Note: the PDK is modified. The flow below ran on ASAP7 with modified .lib files, in which the cells' delays, pin capacitances and power were randomly rescaled. The results are therefore not those of the original ASAP7. The other PDK files (.lef, .gds, wire RC) are unchanged.

$ cat src/rtl/err_inject_ctrl.sv
// Error-insertion sequencer for the BERT transmit path: picks which valid words
// get a single bit flipped (single / periodic / random / burst) and counts them.
//
// state | meaning
// ------+----------------------------------------------------------
// IDLE  | no session; words pass clean, waiting for start
// ARM   | one settling cycle after start; burst gap timer loaded
// RUN   | counting valid words, injecting per the latched mode
// BURST | corrupting every valid word until burst_len are done
module err_inject_ctrl #(
    parameter int DATA_W = 8,
    parameter int CNT_W  = 16
) (
    input  logic              clock,
    input  logic              reset,
    input  logic              start,
    input  logic              abort,
    input  logic [1:0]        mode,
    input  logic [CNT_W-1:0]  period,
    input  logic [7:0]        burst_len,
    input  logic [DATA_W-1:0] threshold,
    input  logic [CNT_W-1:0]  target,
    input  logic [DATA_W-1:0] rnd,
    input  logic              in_valid,
    input  logic [DATA_W-1:0] in_data,
    output logic              out_valid,
    output logic [DATA_W-1:0] out_data,
    output logic              inj_pulse,
    output logic [CNT_W-1:0]  err_total,
    output logic              busy,
    output logic              done
);

    typedef enum logic [1:0] {
        S_IDLE  = 2'd0,
        S_ARM   = 2'd1,
        S_RUN   = 2'd2,
        S_BURST = 2'd3
    } state_t;

    localparam logic [1:0]        MODE_SINGLE   = 2'b00;
    localparam logic [1:0]        MODE_PERIODIC = 2'b01;
    localparam logic [1:0]        MODE_RANDOM   = 2'b10;
    localparam logic [1:0]        MODE_BURST    = 2'b11;
    localparam logic [DATA_W-1:0] DW            = DATA_W'(DATA_W);
    localparam logic [DATA_W-1:0] ONE_HOT0      = {{(DATA_W-1){1'b0}}, 1'b1};

    state_t            state, state_nxt;
    logic [1:0]        mode_q;
    logic [CNT_W-1:0]  period_q;
    logic [7:0]        burst_len_q;
    logic [DATA_W-1:0] threshold_q;
    logic [CNT_W-1:0]  target_q;

    logic [CNT_W-1:0]  word_cnt, word_cnt_nxt;
    logic [CNT_W-1:0]  gap_cnt, gap_cnt_nxt;
    logic [7:0]        burst_cnt, burst_cnt_nxt;

    logic              latch_cfg;
    logic              inject;
    logic              done_nxt;
    logic [CNT_W-1:0]  err_inc;
    logic [DATA_W-1:0] bit_idx;
    logic [DATA_W-1:0] mask;

    assign busy    = (state != S_IDLE);
    assign err_inc = (err_total == {CNT_W{1'b1}}) ? err_total : err_total + 1'b1;
    assign bit_idx = rnd % DW;
    assign mask    = inject ? (ONE_HOT0 << bit_idx) : '0;

    always_comb begin
        state_nxt     = state;
        latch_cfg     = 1'b0;
        inject        = 1'b0;
        done_nxt      = 1'b0;
        word_cnt_nxt  = word_cnt;
        gap_cnt_nxt   = gap_cnt;
        burst_cnt_nxt = burst_cnt;

        case (state)
            S_IDLE: begin
                if (start && !abort) begin
                    latch_cfg = 1'b1;
                    state_nxt = S_ARM;
                end
            end
            S_ARM: begin
                state_nxt = S_RUN;
                if (mode_q == MODE_BURST)
                    gap_cnt_nxt = period_q;
            end
            S_RUN: begin
                if (in_valid) begin
                    case (mode_q)
                        MODE_SINGLE: begin
                            inject    = 1'b1;
                            state_nxt = S_IDLE;
                            done_nxt  = 1'b1;
                        end
                        MODE_PERIODIC: begin
                            if (word_cnt + 1'b1 == period_q) begin
                                inject       = 1'b1;
                                word_cnt_nxt = '0;
                            end else begin
                                word_cnt_nxt = word_cnt + 1'b1;
                            end
                        end
                        MODE_RANDOM: inject = (rnd < threshold_q);
                        default: begin
                            // terminal count: this valid word completes the gap
                            if (gap_cnt <= 1) begin
                                state_nxt     = S_BURST;
                                burst_cnt_nxt = '0;
                            end else begin
                                gap_cnt_nxt = gap_cnt - 1'b1;
                            end
                        end
                    endcase
                end
            end
            S_BURST: begin
                if (in_valid) begin
                    inject = 1'b1;
                    if (burst_cnt + 8'd1 == burst_len_q) begin
                        state_nxt   = S_RUN;
                        gap_cnt_nxt = period_q;
                    end else begin
                        burst_cnt_nxt = burst_cnt + 8'd1;
                    end
                end
            end
            default: state_nxt = S_IDLE;
        endcase

        if (inject && (target_q != '0) && (err_inc == target_q)) begin
            state_nxt = S_IDLE;
            done_nxt  = 1'b1;
        end

        // abort beats both completion and a pending injection on this word
        if (abort && (state != S_IDLE)) begin
            state_nxt = S_IDLE;
            done_nxt  = 1'b1;
            inject    = 1'b0;
        end
    end

    always_ff @(posedge clock or posedge reset) begin
        if (reset) begin
            state       <= S_IDLE;
            mode_q      <= '0;
            period_q    <= '0;
            burst_len_q <= '0;
            threshold_q <= '0;
            target_q    <= '0;
            word_cnt    <= '0;
            gap_cnt     <= '0;
            burst_cnt   <= '0;
            err_total   <= '0;
            out_valid   <= 1'b0;
            out_data    <= '0;
            inj_pulse   <= 1'b0;
            done        <= 1'b0;
        end else begin
            state     <= state_nxt;
            out_valid <= in_valid;
            out_data  <= in_data ^ mask;
            inj_pulse <= inject;
            done      <= done_nxt;
            if (latch_cfg) begin
                mode_q      <= mode;
                period_q    <= (period == '0) ? {{(CNT_W-1){1'b0}}, 1'b1} : period;
                burst_len_q <= (burst_len == 8'd0) ? 8'd1 : burst_len;
                threshold_q <= threshold;
                target_q    <= target;
                word_cnt    <= '0;
                gap_cnt     <= '0;
                burst_cnt   <= '0;
                err_total   <= '0;
            end else begin
                word_cnt  <= word_cnt_nxt;
                gap_cnt   <= gap_cnt_nxt;
                burst_cnt <= burst_cnt_nxt;
                if (inject)
                    err_total <= err_inc;
            end
        end
    end

endmodule

$ cat config.mk
export PLATFORM = asap7
export DESIGN_NAME = err_inject_ctrl
export DESIGN_NICKNAME = d
export VERILOG_FILES = /design/src/rtl/err_inject_ctrl.sv
export SDC_FILE = /design/constraint.sdc
export NUM_CORES = 1
export LEC_CHECK = 0
export ABC_AREA = 0
export BUFFER_PORTS_ARGS = -buffer_cell BUFx2_ASAP7_75t_R
export CORE_MARGIN = 1
export CORE_UTILIZATION = 60
export CORNER = TC
export CTS_CLUSTER_DIAMETER = 25
export DETAILED_ROUTE_END_ITERATION = 10
export PLACE_DENSITY = 0.91
export SYNTH_ARGS = -nofsm -noshare
export SYNTH_HDL_FRONTEND = slang
export SYNTH_SLANG_ARGS = --single-unit
export TC_NLDM_LIB_FILES = /design/modified/asap7sc7p5t_AO_RVT_TT_nldm_211120.lib /design/modified/asap7sc7p5t_INVBUF_RVT_TT_nldm_220122.lib /design/modified/asap7sc7p5t_OA_RVT_TT_nldm_211120.lib /design/modified/asap7sc7p5t_SIMPLE_RVT_TT_nldm_211120.lib /design/modified/asap7sc7p5t_SEQ_RVT_TT_nldm_220123.lib
export TNS_END_PERCENT = 100
$ cat constraint.sdc
# times in ps, capacitances in fF
create_clock -name clock -period 660 [get_ports clock]
set_clock_uncertainty 10 [all_clocks]
set_input_delay 165 -clock clock [delete_from_list [all_inputs] [get_ports clock]]
set_output_delay 165 -clock clock [all_outputs]
set_load 3 [all_outputs]
$ cat asap7_excerpts/config.mk
# Some lines of asap7/config.mk
# A value set with ?= is a default, which the design's own settings replace.
export DONT_USE_CELLS          = *x1p*_ASAP7* *xp*_ASAP7*
export DONT_USE_CELLS          += SDF* ICG*
export IO_PLACER_H             ?= M4
export IO_PLACER_V             ?= M5
export PLACE_DENSITY ?= 0.60
export MIN_ROUTING_LAYER       ?= M2
export MIN_CLK_ROUTING_LAYER   ?= M4
export MAX_ROUTING_LAYER       ?= M7
$ cat asap7_excerpts/tech.lef
# Some lines of asap7/lef/asap7_tech_1x_201209.lef
LAYER M2
  TYPE ROUTING ;
  DIRECTION HORIZONTAL ;
  WIDTH 0.018 ;
  PITCH 0.045 0.036 ;
END M2
LAYER M3
  TYPE ROUTING ;
  DIRECTION VERTICAL ;
  PITCH 0.036 ;
  WIDTH 0.018 ;
END M3
LAYER M4
  TYPE ROUTING ;
  DIRECTION HORIZONTAL ;
  PITCH 0.048 ;
  WIDTH 0.024 ;
END M4
LAYER M5
  TYPE ROUTING ;
  DIRECTION VERTICAL ;
  PITCH 0.048 ;
  WIDTH 0.024 ;
END M5
LAYER M6
  TYPE ROUTING ;
  DIRECTION HORIZONTAL ;
  PITCH 0.064 ;
  WIDTH 0.032 ;
END M6
LAYER M7
  TYPE ROUTING ;
  DIRECTION VERTICAL ;
  PITCH 0.064 ;
  WIDTH 0.032 ;
  TYPE ROUTING ;
  DIRECTION VERTICAL ;
END M7
# Some lines of asap7/lef/asap7sc7p5t_28_R_1x_220121a.lef
SITE asap7sc7p5t
  CLASS CORE ;
  SIZE 0.054 BY 0.270 ;
END asap7sc7p5t
$ cat asap7_excerpts/setRC.tcl
# Some lines of asap7/setRC.tcl
# kohm/um and fF/um, for estimates until the routed wires are extracted.
set_layer_rc -layer M2 -resistance 4.62311E-02 -capacitance 1.84542E-01
set_layer_rc -layer M3 -resistance 3.63251E-02 -capacitance 1.53955E-01
set_layer_rc -layer M4 -resistance 2.03083E-02 -capacitance 1.89434E-01
set_layer_rc -layer M5 -resistance 1.93005E-02 -capacitance 1.71593E-01
set_layer_rc -layer M6 -resistance 1.18619E-02 -capacitance 1.76146E-01
set_layer_rc -layer M7 -resistance 1.25311E-02 -capacitance 1.47030E-01
set_wire_rc -signal -resistance 3.23151E-02 -capacitance 1.73323E-01
set_wire_rc -clock -resistance 5.13971E-02 -capacitance 1.44549E-01
$ cat asap7_excerpts/modified/cells.lib
/* modified .lib: these are not the original PDK's values */
/* An excerpt, not the whole library; the values are the modified ones that the flow read. Cells:
   for some kinds of gate, the type with the most total area after synthesis. Some cells of the
   worst setup path after layout are included. Some of that path's arcs have their delay table, with
   only the index points near the path's slews and loads. Of an arc's conditions, only those that
   set its delay on the path are kept. Further tables are examples, with their first few index
   points only. All files have the units and conditions of the first. Everything else is left out.
   */
/* /design/modified/asap7sc7p5t_AO_RVT_TT_nldm_211120.lib (modified) */
library (asap7sc7p5t_AO_RVT_TT_nldm_211120) {
  delay_model : table_lookup;
  capacitive_load_unit (1,ff);
  leakage_power_unit : "1pW";
  time_unit : "1ps";
  voltage_unit : "1V";
  nom_voltage : 0.7;
  lu_table_template (delay_template_7x7_x1) {
    variable_1 : input_net_transition;
    variable_2 : total_output_net_capacitance;
  }
  cell (AO21x1_ASAP7_75t_R) {
    area : 0.08748;
    leakage_power () {
      value : 110.413;
    }
    pin (Y) {
      direction : output;
      function : "(A1 * A2) + (B)";
    }
    pin (A1) {
      direction : input;
      capacitance : 0.500422;
    }
    pin (A2) {
      direction : input;
      capacitance : 0.513018;
    }
    pin (B) {
      direction : input;
      capacitance : 0.513663;
    }
  }
  cell (AOI21x1_ASAP7_75t_R) {
    area : 0.11664;
    pin (Y) {
      direction : output;
      function : "(!A1 * !B) + (!A2 * !B)";
      timing () {
        related_pin : "B";
        timing_sense : negative_unate;
        timing_type : combinational;
        when : "(A1 * !A2)";
        cell_rise (delay_template_7x7_x1) {
          index_1 ("20, 40, 80");
          index_2 ("0.36, 0.72, 1.44");
          values ( \
            "16.6079, 18.8984, 22.7623", \
            "21.3838, 24.3459, 29.5812", \
            "27.5655, 31.6215, 38.5873" \
          );
        }
      }
    }
    pin (A1) {
      direction : input;
      capacitance : 1.00127;
    }
    pin (A2) {
      direction : input;
      capacitance : 0.86696;
    }
    pin (B) {
      direction : input;
      capacitance : 1.02093;
    }
  }
}
/* /design/modified/asap7sc7p5t_INVBUF_RVT_TT_nldm_220122.lib (modified) */
library (asap7sc7p5t_INVBUF_RVT_TT_nldm_211120) {
  lu_table_template (delay_template_7x7_x1) {
    variable_1 : input_net_transition;
    variable_2 : total_output_net_capacitance;
  }
  power_lut_template (power_template_7x7_x1) {
    variable_1 : input_transition_time;
    variable_2 : total_output_net_capacitance;
  }
  cell (BUFx2_ASAP7_75t_R) {
    area : 0.0729;
    leakage_power () {
      value : 175.99;
    }
    pin (Y) {
      direction : output;
      function : "A";
      timing () {
        related_pin : "A";
        timing_sense : positive_unate;
        timing_type : combinational;
        cell_rise (delay_template_7x7_x1) {
          index_1 ("5, 10");
          index_2 ("5.76, 11.52");
          values ( \
            "23.3565, 33.5438", \
            "24.9752, 35.1018" \
          );
        }
      }
      internal_power () {
        related_pin : "A";
        rise_power (power_template_7x7_x1) {
          index_1 ("5, 10, 20");
          index_2 ("1.44, 2.88");
          values ( \
            "0.184221, 0.19303", \
            "0.180357, 0.188435", \
            "0.172315, 0.177472" \
          );
        }
      }
    }
    pin (A) {
      direction : input;
      capacitance : 0.400709;
    }
  }
  cell (INVx1_ASAP7_75t_R) {
    area : 0.04374;
    leakage_power () {
      value : 68.0412;
    }
    pin (Y) {
      direction : output;
      function : "!A";
      timing () {
        related_pin : "A";
        timing_sense : negative_unate;
        timing_type : combinational;
        cell_fall (delay_template_7x7_x1) {
          index_1 ("20, 40, 80, 160");
          index_2 ("1.44, 2.88, 5.76");
          values ( \
            "10.432, 14.3533, 21.6037", \
            "13.9016, 19.1749, 27.3382", \
            "18.5, 25.8933, 36.7711", \
            "24.3663, 34.6051, 49.7081" \
          );
        }
      }
    }
    pin (A) {
      direction : input;
      capacitance : 0.458747;
    }
  }
}
/* /design/modified/asap7sc7p5t_OA_RVT_TT_nldm_211120.lib (modified) */
library (asap7sc7p5t_OA_RVT_TT_nldm_211120) {
  lu_table_template (delay_template_7x7_x1) {
    variable_1 : input_net_transition;
    variable_2 : total_output_net_capacitance;
  }
  power_lut_template (power_template_7x7_x1) {
    variable_1 : input_transition_time;
    variable_2 : total_output_net_capacitance;
  }
  cell (OA21x2_ASAP7_75t_R) {
    area : 0.10206;
    leakage_power () {
      value : 295.185;
    }
    pin (Y) {
      direction : output;
      function : "(A1 * B) + (A2 * B)";
      internal_power () {
        related_pin : "B";
        when : "(!A1 * A2)";
        rise_power (power_template_7x7_x1) {
          index_1 ("5, 10, 20");
          index_2 ("1.44, 2.88");
          values ( \
            "0.341548, 0.358053", \
            "0.334266, 0.350274", \
            "0.326038, 0.333448" \
          );
        }
      }
    }
    pin (A1) {
      direction : input;
      capacitance : 0.404919;
    }
    pin (A2) {
      direction : input;
      capacitance : 0.42697;
    }
    pin (B) {
      direction : input;
      capacitance : 0.418037;
    }
  }
  cell (OAI21x1_ASAP7_75t_R) {
    area : 0.11664;
    pin (Y) {
      direction : output;
      function : "(!A1 * !A2) + (!B)";
      timing () {
        related_pin : "B";
        timing_sense : negative_unate;
        timing_type : combinational;
        when : "(!A1 * A2)";
        cell_fall (delay_template_7x7_x1) {
          index_1 ("160, 320");
          index_2 ("1.44, 2.88");
          values ( \
            "27.6984, 36.2138", \
            "35.9576, 47.3866" \
          );
        }
      }
    }
    pin (A1) {
      direction : input;
      capacitance : 0.812052;
    }
    pin (A2) {
      direction : input;
      capacitance : 0.695323;
    }
    pin (B) {
      direction : input;
      capacitance : 0.913004;
    }
  }
}
/* /design/modified/asap7sc7p5t_SIMPLE_RVT_TT_nldm_211120.lib (modified) */
library (asap7sc7p5t_SIMPLE_RVT_TT_nldm_211120) {
  lu_table_template (delay_template_7x7_x1) {
    variable_1 : input_net_transition;
    variable_2 : total_output_net_capacitance;
  }
  cell (AND3x1_ASAP7_75t_R) {
    area : 0.08748;
    leakage_power () {
      value : 145.094;
    }
    pin (Y) {
      direction : output;
      function : "(A * B * C)";
      timing () {
        related_pin : "A";
        timing_sense : positive_unate;
        timing_type : combinational;
        cell_rise (delay_template_7x7_x1) {
          index_1 ("5, 10");
          index_2 ("0.72, 1.44");
          values ( \
            "17.3035, 20.2916", \
            "18.3272, 21.3527" \
          );
        }
      }
    }
    pin (A) {
      direction : input;
      capacitance : 0.595653;
    }
    pin (B) {
      direction : input;
      capacitance : 0.558545;
    }
    pin (C) {
      direction : input;
      capacitance : 0.557813;
    }
  }
  cell (MAJx2_ASAP7_75t_R) {
    area : 0.13122;
    leakage_power () {
      value : 157.313;
    }
    pin (Y) {
      direction : output;
      function : "(A * B) + (A * C) + (B * C)";
      timing () {
        related_pin : "A";
        timing_sense : positive_unate;
        timing_type : combinational;
        cell_rise (delay_template_7x7_x1) {
          index_1 ("5, 10, 20");
          index_2 ("1.44, 2.88");
          values ( \
            "17.2271, 20.284", \
            "18.3998, 21.4506", \
            "20.9713, 24.0102" \
          );
        }
      }
    }
    pin (A) {
      direction : input;
      capacitance : 0.430285;
    }
    pin (B) {
      direction : input;
      capacitance : 0.811951;
    }
    pin (C) {
      direction : input;
      capacitance : 0.690487;
    }
  }
  cell (NAND2x1_ASAP7_75t_R) {
    area : 0.08748;
    leakage_power () {
      value : 118.606;
    }
    pin (Y) {
      direction : output;
      function : "(!A) + (!B)";
      timing () {
        related_pin : "A";
        timing_sense : negative_unate;
        timing_type : combinational;
        cell_rise (delay_template_7x7_x1) {
          index_1 ("20, 40, 80");
          index_2 ("0.72, 1.44, 2.88");
          values ( \
            "19.6884, 23.4431, 30.7351", \
            "26.6644, 31.6504, 40.1815", \
            "36.489, 43.5594, 54.9401" \
          );
        }
      }
    }
    pin (A) {
      direction : input;
      capacitance : 0.772343;
    }
    pin (B) {
      direction : input;
      capacitance : 0.772458;
    }
  }
  cell (NOR2x1_ASAP7_75t_R) {
    area : 0.08748;
    leakage_power () {
      value : 115.709;
    }
    pin (Y) {
      direction : output;
      function : "(!A * !B)";
      timing () {
        related_pin : "A";
        timing_sense : negative_unate;
        timing_type : combinational;
        cell_rise (delay_template_7x7_x1) {
          index_1 ("5, 10");
          index_2 ("0.72, 1.44, 2.88");
          values ( \
            "11.965, 15.582, 22.7076", \
            "13.9035, 17.549, 24.7116" \
          );
        }
      }
    }
    pin (A) {
      direction : input;
      capacitance : 0.881197;
    }
    pin (B) {
      direction : input;
      capacitance : 0.895118;
    }
  }
  cell (OR2x2_ASAP7_75t_R) {
    area : 0.08748;
    pin (Y) {
      direction : output;
      function : "(A) + (B)";
      timing () {
        related_pin : "B";
        timing_sense : positive_unate;
        timing_type : combinational;
        cell_rise (delay_template_7x7_x1) {
          index_1 ("20, 40");
          index_2 ("11.52, 23.04");
          values ( \
            "35.8907, 54.7849", \
            "40.7097, 59.4517" \
          );
        }
      }
    }
    pin (A) {
      direction : input;
      capacitance : 0.491515;
    }
    pin (B) {
      direction : input;
      capacitance : 0.505141;
    }
  }
  cell (OR3x1_ASAP7_75t_R) {
    area : 0.08748;
    leakage_power () {
      value : 160.034;
    }
    pin (Y) {
      direction : output;
      function : "(A) + (B) + (C)";
    }
    pin (A) {
      direction : input;
      capacitance : 0.573764;
    }
    pin (B) {
      direction : input;
      capacitance : 0.53647;
    }
    pin (C) {
      direction : input;
      capacitance : 0.536748;
    }
  }
  cell (TIEHIx1_ASAP7_75t_R) {
    area : 0.04374;
    leakage_power () {
      value : 0.990821;
    }
    pin (H) {
      direction : output;
      function : "1";
    }
  }
  cell (XNOR2x2_ASAP7_75t_R) {
    area : 0.16038;
    leakage_power () {
      value : 191.595;
    }
    pin (Y) {
      direction : output;
      function : "(A * B) + (!A * !B)";
      timing () {
        related_pin : "A";
        timing_sense : positive_unate;
        timing_type : combinational;
        when : "B";
        cell_rise (delay_template_7x7_x1) {
          index_1 ("5, 10, 20");
          index_2 ("1.44, 2.88");
          values ( \
            "20.3331, 23.7646", \
            "21.4052, 24.8363", \
            "23.4927, 26.9123" \
          );
        }
      }
    }
    pin (A) {
      direction : input;
      capacitance : 0.729491;
    }
    pin (B) {
      direction : input;
      capacitance : 0.705261;
    }
  }
}
/* /design/modified/asap7sc7p5t_SEQ_RVT_TT_nldm_220123.lib (modified) */
library (asap7sc7p5t_SEQ_RVT_TT_nldm_220123) {
  lu_table_template (delay_template_7x7) {
    variable_1 : input_net_transition;
    variable_2 : total_output_net_capacitance;
  }
  power_lut_template (passive_power_template_7x1) {
    variable_1 : input_transition_time;
  }
  cell (DFFASRHQNx1_ASAP7_75t_R) {
    area : 0.37908;
    leakage_power () {
      value : 311.639;
    }
    pin (QN) {
      direction : output;
      function : "IQN";
      timing () {
        related_pin : "CLK";
        timing_sense : non_unate;
        timing_type : rising_edge;
        cell_rise (delay_template_7x7) {
          index_1 ("5, 10");
          index_2 ("0.72, 1.44");
          values ( \
            "44.106, 48.5664", \
            "45.5892, 50.0482" \
          );
        }
      }
    }
    pin (CLK) {
      direction : input;
      capacitance : 0.467528;
      internal_power () {
        when : "(!D * !RESETN * !SETN * !QN)";
        rise_power (passive_power_template_7x1) {
          index_1 ("5, 10, 20");
          values ( \
            "0.483295, 0.478035, 0.469203" \
          );
        }
      }
    }
    pin (D) {
      direction : input;
      capacitance : 0.567296;
    }
    pin (RESETN) {
      direction : input;
      capacitance : 0.747188;
    }
    pin (SETN) {
      direction : input;
      capacitance : 1.09024;
    }
    ff (IQN,IQNN) {
      clear : "!SETN";
      clocked_on : "CLK";
      next_state : "!D";
      preset : "!RESETN";
    }
  }
}
Results with the modified .lib:
=== Use of the excerpt's cells after synthesis ===
{| class="wikitable"
|+ Instances and area
! cell !! number !! area of all instances (sq um)
|-
| DFFASRHQNx1 || 119 || 45.111
|-
| OA21x2 || 86 || 8.777
|-
| BUFx2 || 115 || 8.384
|-
| XNOR2x2 || 34 || 5.453
|-
| NAND2x1 || 62 || 5.424
|-
| AO21x1 || 54 || 4.724
|-
| OR3x1 || 50 || 4.374
|-
| OAI21x1 || 32 || 3.732
|-
| INVx1 || 76 || 3.324
|-
| AND3x1 || 31 || 2.712
|-
| NOR2x1 || 25 || 2.187
|-
| AOI21x1 || 15 || 1.750
|-
| OR2x2 || 16 || 1.400
|-
| MAJx2 || 2 || 0.262
|-
| TIEHIx1 || 1 || 0.044
|-
| other types (26) || 157 || 19.158
|-
| total || 875 || 116.815
|}

=== Cell delays on the worst setup path of the routed design ===
Extracted parasitics: loads include the wires, and delays are computed at the effective capacitance, not at the whole load.

* Path kind: input to register
* Input arrival: 165.0 ps

{| class="wikitable"
|+ Arcs
! cell !! timing arc !! edge in and out !! wire delay to the input (ps) !! input slew (ps) !! fanout !! output load (fF) !! cell delay (ps) !! output arrival (ps)
|-
| BUFx2 || A to Y || rise to rise || 0.0 || 0.1 || 11 || 10.18 || 27.9 || 192.9
|-
| INVx1 || A to Y || rise to fall || 2.7 || 46.7 || 4 || 3.53 || 22.2 || 217.7
|-
| NAND2x1 || A to Y || fall to rise || 0.2 || 26.9 || 1 || 0.55 || 21.1 || 239.0
|-
| BUFx3 || A to Y || rise to rise || 0.0 || 20.0 || 17 || 12.69 || 31.1 || 270.1
|-
| OR2x2 || B to Y || rise to rise || 1.4 || 38.6 || 30 || 21.81 || 52.7 || 324.3
|-
| BUFx3 || A to Y || rise to rise || 1.8 || 89.9 || 64 || 46.34 || 61.9 || 387.9
|-
| OAI21x1 || B to Y || rise to fall || 42.0 || 185.3 || 2 || 2.69 || 36.7 || 466.7
|-
| AOI21x1 || B to Y || fall to rise || 0.3 || 44.2 || 1 || 1.02 || 27.3 || 494.3
|}

* Arrival: 494.4 ps
* Data required time: 690.6 ps
* Slack: 196.2 ps

Results with the modified .lib:
==> results.json <==
{
  "clk_path_buf_depth": 2,
  "cts_max_level": 4,
  "whs_ps": 41.5,
  "timing.critical_path.arrival_ps": 494,
  "tritoncts": "built",
  "r2r_start": "word_cnt[1]",
  "synth-seq-cells": 119,
  "finalWirelength_mm": 2.29,
  "worst_ir_drop_vdd_mv": 3.75,
  "initialDrtViolationCount": 212,
  "busiest_layer": "M2",
  "outcome": "completed",
  "cells_resized_by_post_cts_repair": 0,
  "post_route_cells_drive_above_1_share": 0.322,
  "global_routing_m4_resource_utilization": 0.0319,
  "finalCritPeriodShare": 0.703,
  "fin_util": 0.683,
  "num_antenna_cells": 0,
  "gr-usage-m3": 0.231,
  "overflow": 0,
  "final-setup-viol-count": 0,
  "critPathMaxFanout": 64,
  "hold_viol_final": 0,
  "post_drt_wl_per_cell_um": 2.07,
  "finish.net_count": 1059,
  "synth.yosys.warnings": 1,
  "post-route-drc-count": 0,
  "grt_max_degree": 99,
  "viasPerCell": 7.49,
  "numClockSinks": 119,
  "area_delta_synth_final_pct": 11.7,
  "worstHoldPathType": "reg2reg",
  "synth_most_common_cell": "DFFASRHQNx1_ASAP7_75t_R",
  "critical_path.reg2reg.endpoint": "err_total[15]",
  "static-leakage-power_nw": 119,
  "wire_length_of_the_first_global_routing_pass_mm": 3.65,
  "gr-usage-m2": 0.252,
  "power_per_cell_area_nw_per_um2": 11700,
  "post-synth-top-area-fraction": 0.386,
  "vias": 8257,
  "routabilityCongestion": 0.566,
  "rrSetupSlack_ps": 197,
  "setup-tns-final_ps": 0,
  "post-synth-top-area-cell": "DFFASRHQNx1_ASAP7_75t_R",
  "dp_slack_ps": 156,
  "yosysUniqueCellTypes": 41,
  "core_um2": 191,
  "ant_nets": 0,
  "worstSetupStartpointType": "input pin",
  "rsz0062_at_grt": "false",
  "cts_made_buffers": 17,
  "input_output_buffers": 98,
  "clk_root_buffer_cell": "BUFx4_ASAP7_75t_R",
  "end_kind": "flip-flop",
  "final_setup_margin_ps": 196,
  "gr-usage-all-layers": 0.111,
  "synth.top_cells.by_area": "DFFASRHQNx1_ASAP7_75t_R 39%, OA21x2_ASAP7_75t_R 7.5%, BUFx2_ASAP7_75t_R 7.2%",
  "drv_cap": 0,
  "initial_core_util": 0.611,
  "floorplan.die.height_um": 16.0,
  "final_period_minus_worst_setup_slack_ps": 464,
  "nFillCells": 919,
  "maxClockFrequency_ghz": 2.16,
  "final_max_slew_viol_count": 0,
  "crit_start": "abort",
  "synthFlopType": "DFFASRHQNx1_ASAP7_75t_R",
  "worstRegToRegCells": 9,
  "synth_seq_area_share": 0.386,
  "critical_path_required_ps": 691,
  "floorplan.rows": 51,
  "hold_path_depth": 1,
  "timing.hold.worst.start": "gap_cnt[3]",
  "grt_pass1_vias": 7610,
  "design.die.area_um2": 254,
  "yosys-top-cells-count": "119 x DFFASRHQNx1_ASAP7_75t_R, 115 x BUFx2_ASAP7_75t_R, 86 x OA21x2_ASAP7_75t_R",
  "worst-slew-pin-transition_ps": 185,
  "hold_buffers": 0,
  "clock_transition_at_path_regs_ps": 12,
  "die_x_um": 16.0,
  "path_class": "in2reg",
  "io_pins": 99,
  "syn_avg_cell_area_um2": 0.134,
  "postSynth.asyncResetShare": 1.00,
  "dr.pass1.iters": 4,
  "clk_latency_ps": 67,
  "slew_headroom": 0.421,
  "hpwl_mm": 1.67,
  "cts_setup_buffers": 0,
  "hold_endpoint": "gap_cnt[3]",
  "syn_area_um2": 117,
  "syn_inst": 875
}
## cells in the final DEF, fill, tap and decap left out, types with 3 or more instances in the layout
cell type and count:
AND5x1_ASAP7_75t_R 8, AOI21x1_ASAP7_75t_R 15, XOR2x1_ASAP7_75t_R 6, NAND2x1_ASAP7_75t_R 62, INVx1_ASAP7_75t_R 75, AO22x1_ASAP7_75t_R 3, BUFx2_ASAP7_75t_R 98, OA211x2_ASAP7_75t_R 11
AND2x2_ASAP7_75t_R 16, OAI21x1_ASAP7_75t_R 32, NOR2x1_ASAP7_75t_R 25, NOR3x1_ASAP7_75t_R 6, BUFx3_ASAP7_75t_R 5, OR2x2_ASAP7_75t_R 16, AND4x1_ASAP7_75t_R 21, AND3x1_ASAP7_75t_R 31
OR4x1_ASAP7_75t_R 14, OR3x1_ASAP7_75t_R 50, TIEHIx1_ASAP7_75t_R 119, OA21x2_ASAP7_75t_R 86, XNOR2x2_ASAP7_75t_R 34, OR5x1_ASAP7_75t_R 10, AO21x1_ASAP7_75t_R 54, BUFx10_ASAP7_75t_R 16
DFFASRHQNx1_ASAP7_75t_R 119, OAI22x1_ASAP7_75t_R 9, BUFx24_ASAP7_75t_R 4, INVx5_ASAP7_75t_R 5, CKINVDCx5p33_ASAP7_75t_R 4, XOR2x2_ASAP7_75t_R 12, AO32x1_ASAP7_75t_R 14
## sequential cells by signal, summed over array words and instances, names as in the netlist
signal,cells
done,1
threshold_q,8
word_cnt,16
err_total,16
period_q,16
mode_q,2
burst_len_q,8
burst_cnt,8
gap_cnt,16
state,2
out_valid,1
target_q,16
out_data,8
inj_pulse,1
## kinds of logic after synthesis
kind of cell | share of synthesized area
AOI/OAI and AO/OA | 0.212
xor gates and xnor gates | 0.0721
adders and majority gates | 0.00225
buffers and inverters | 0.112
DFF | 0.386
other | 0.000374
and+or+nand+nor | 0.215
## where the power goes
part,switching (W),total [W],leakage (nW),internal [W]
sequential,0.0000812,0.000603,21.9,0.000522
clock,0.0000948,0.000291,12.2,0.000197
combinational,0.000195,0.000627,84.6,0.000432
total,0.000371,0.00152,119,0.00115
## stage by stage
stage / area (µm²) / power [W] / instances
after floorplan: 122 / 0.00124 / 993
after global placement: 123 / 0.00122 / 1070
after detailed placement: 123 / 0.00123 / 1070
after CTS: 130 / 0.00152 / 1102
after global routing: 130 / 0.00155 / 1103
final: 130 / 0.00152 / 1103
## worst max path at each step
stage	slack, ps	cells past startpoint	end
6_report	196	8	err_total[1]
5_1_grt	188	9	err_total[15]
4_1_cts	205	9	err_total[15]
3_5_place_dp	156	10	err_total[13]
3_3_place_gp	161	10	err_total[4]
2_1_floorplan	190	11	out_data[1]
## final cells by class
cell class,count,area (µm²),share of cell area
timing repair buffer,103,7.81,0.0599
clock inverter,10,2.14,0.0164
multi-input combinational,551,58.6,0.449
tie,119,5.21,0.0399
sequential,119,45.1,0.346
clock buffer,22,5.21,0.0399
inverter,77,3.41,0.0261
tap,102,2.97,0.0228
## worst max-delay path, cell delays in order
cell                 delay, ps
BUFx2_ASAP7_75t_R           28
INVx1_ASAP7_75t_R           22
NAND2x1_ASAP7_75t_R         21
BUFx3_ASAP7_75t_R           31
OR2x2_ASAP7_75t_R           53
BUFx3_ASAP7_75t_R           62
OAI21x1_ASAP7_75t_R         37
AOI21x1_ASAP7_75t_R         27
## layer usage
metal | share of wire | wire [µm] | up-vias
M1 | - | - | 3043
M2 | 0.33 | 743 | 4520
M3 | 0.52 | 1190 | 602
M4 | 0.12 | 270 | 92
M5 | 0.037 | 85 | 0
M6 | 0 | 0 | 0
M7 | 0 | 0 | -
Power figures use the tool's default switching activity.
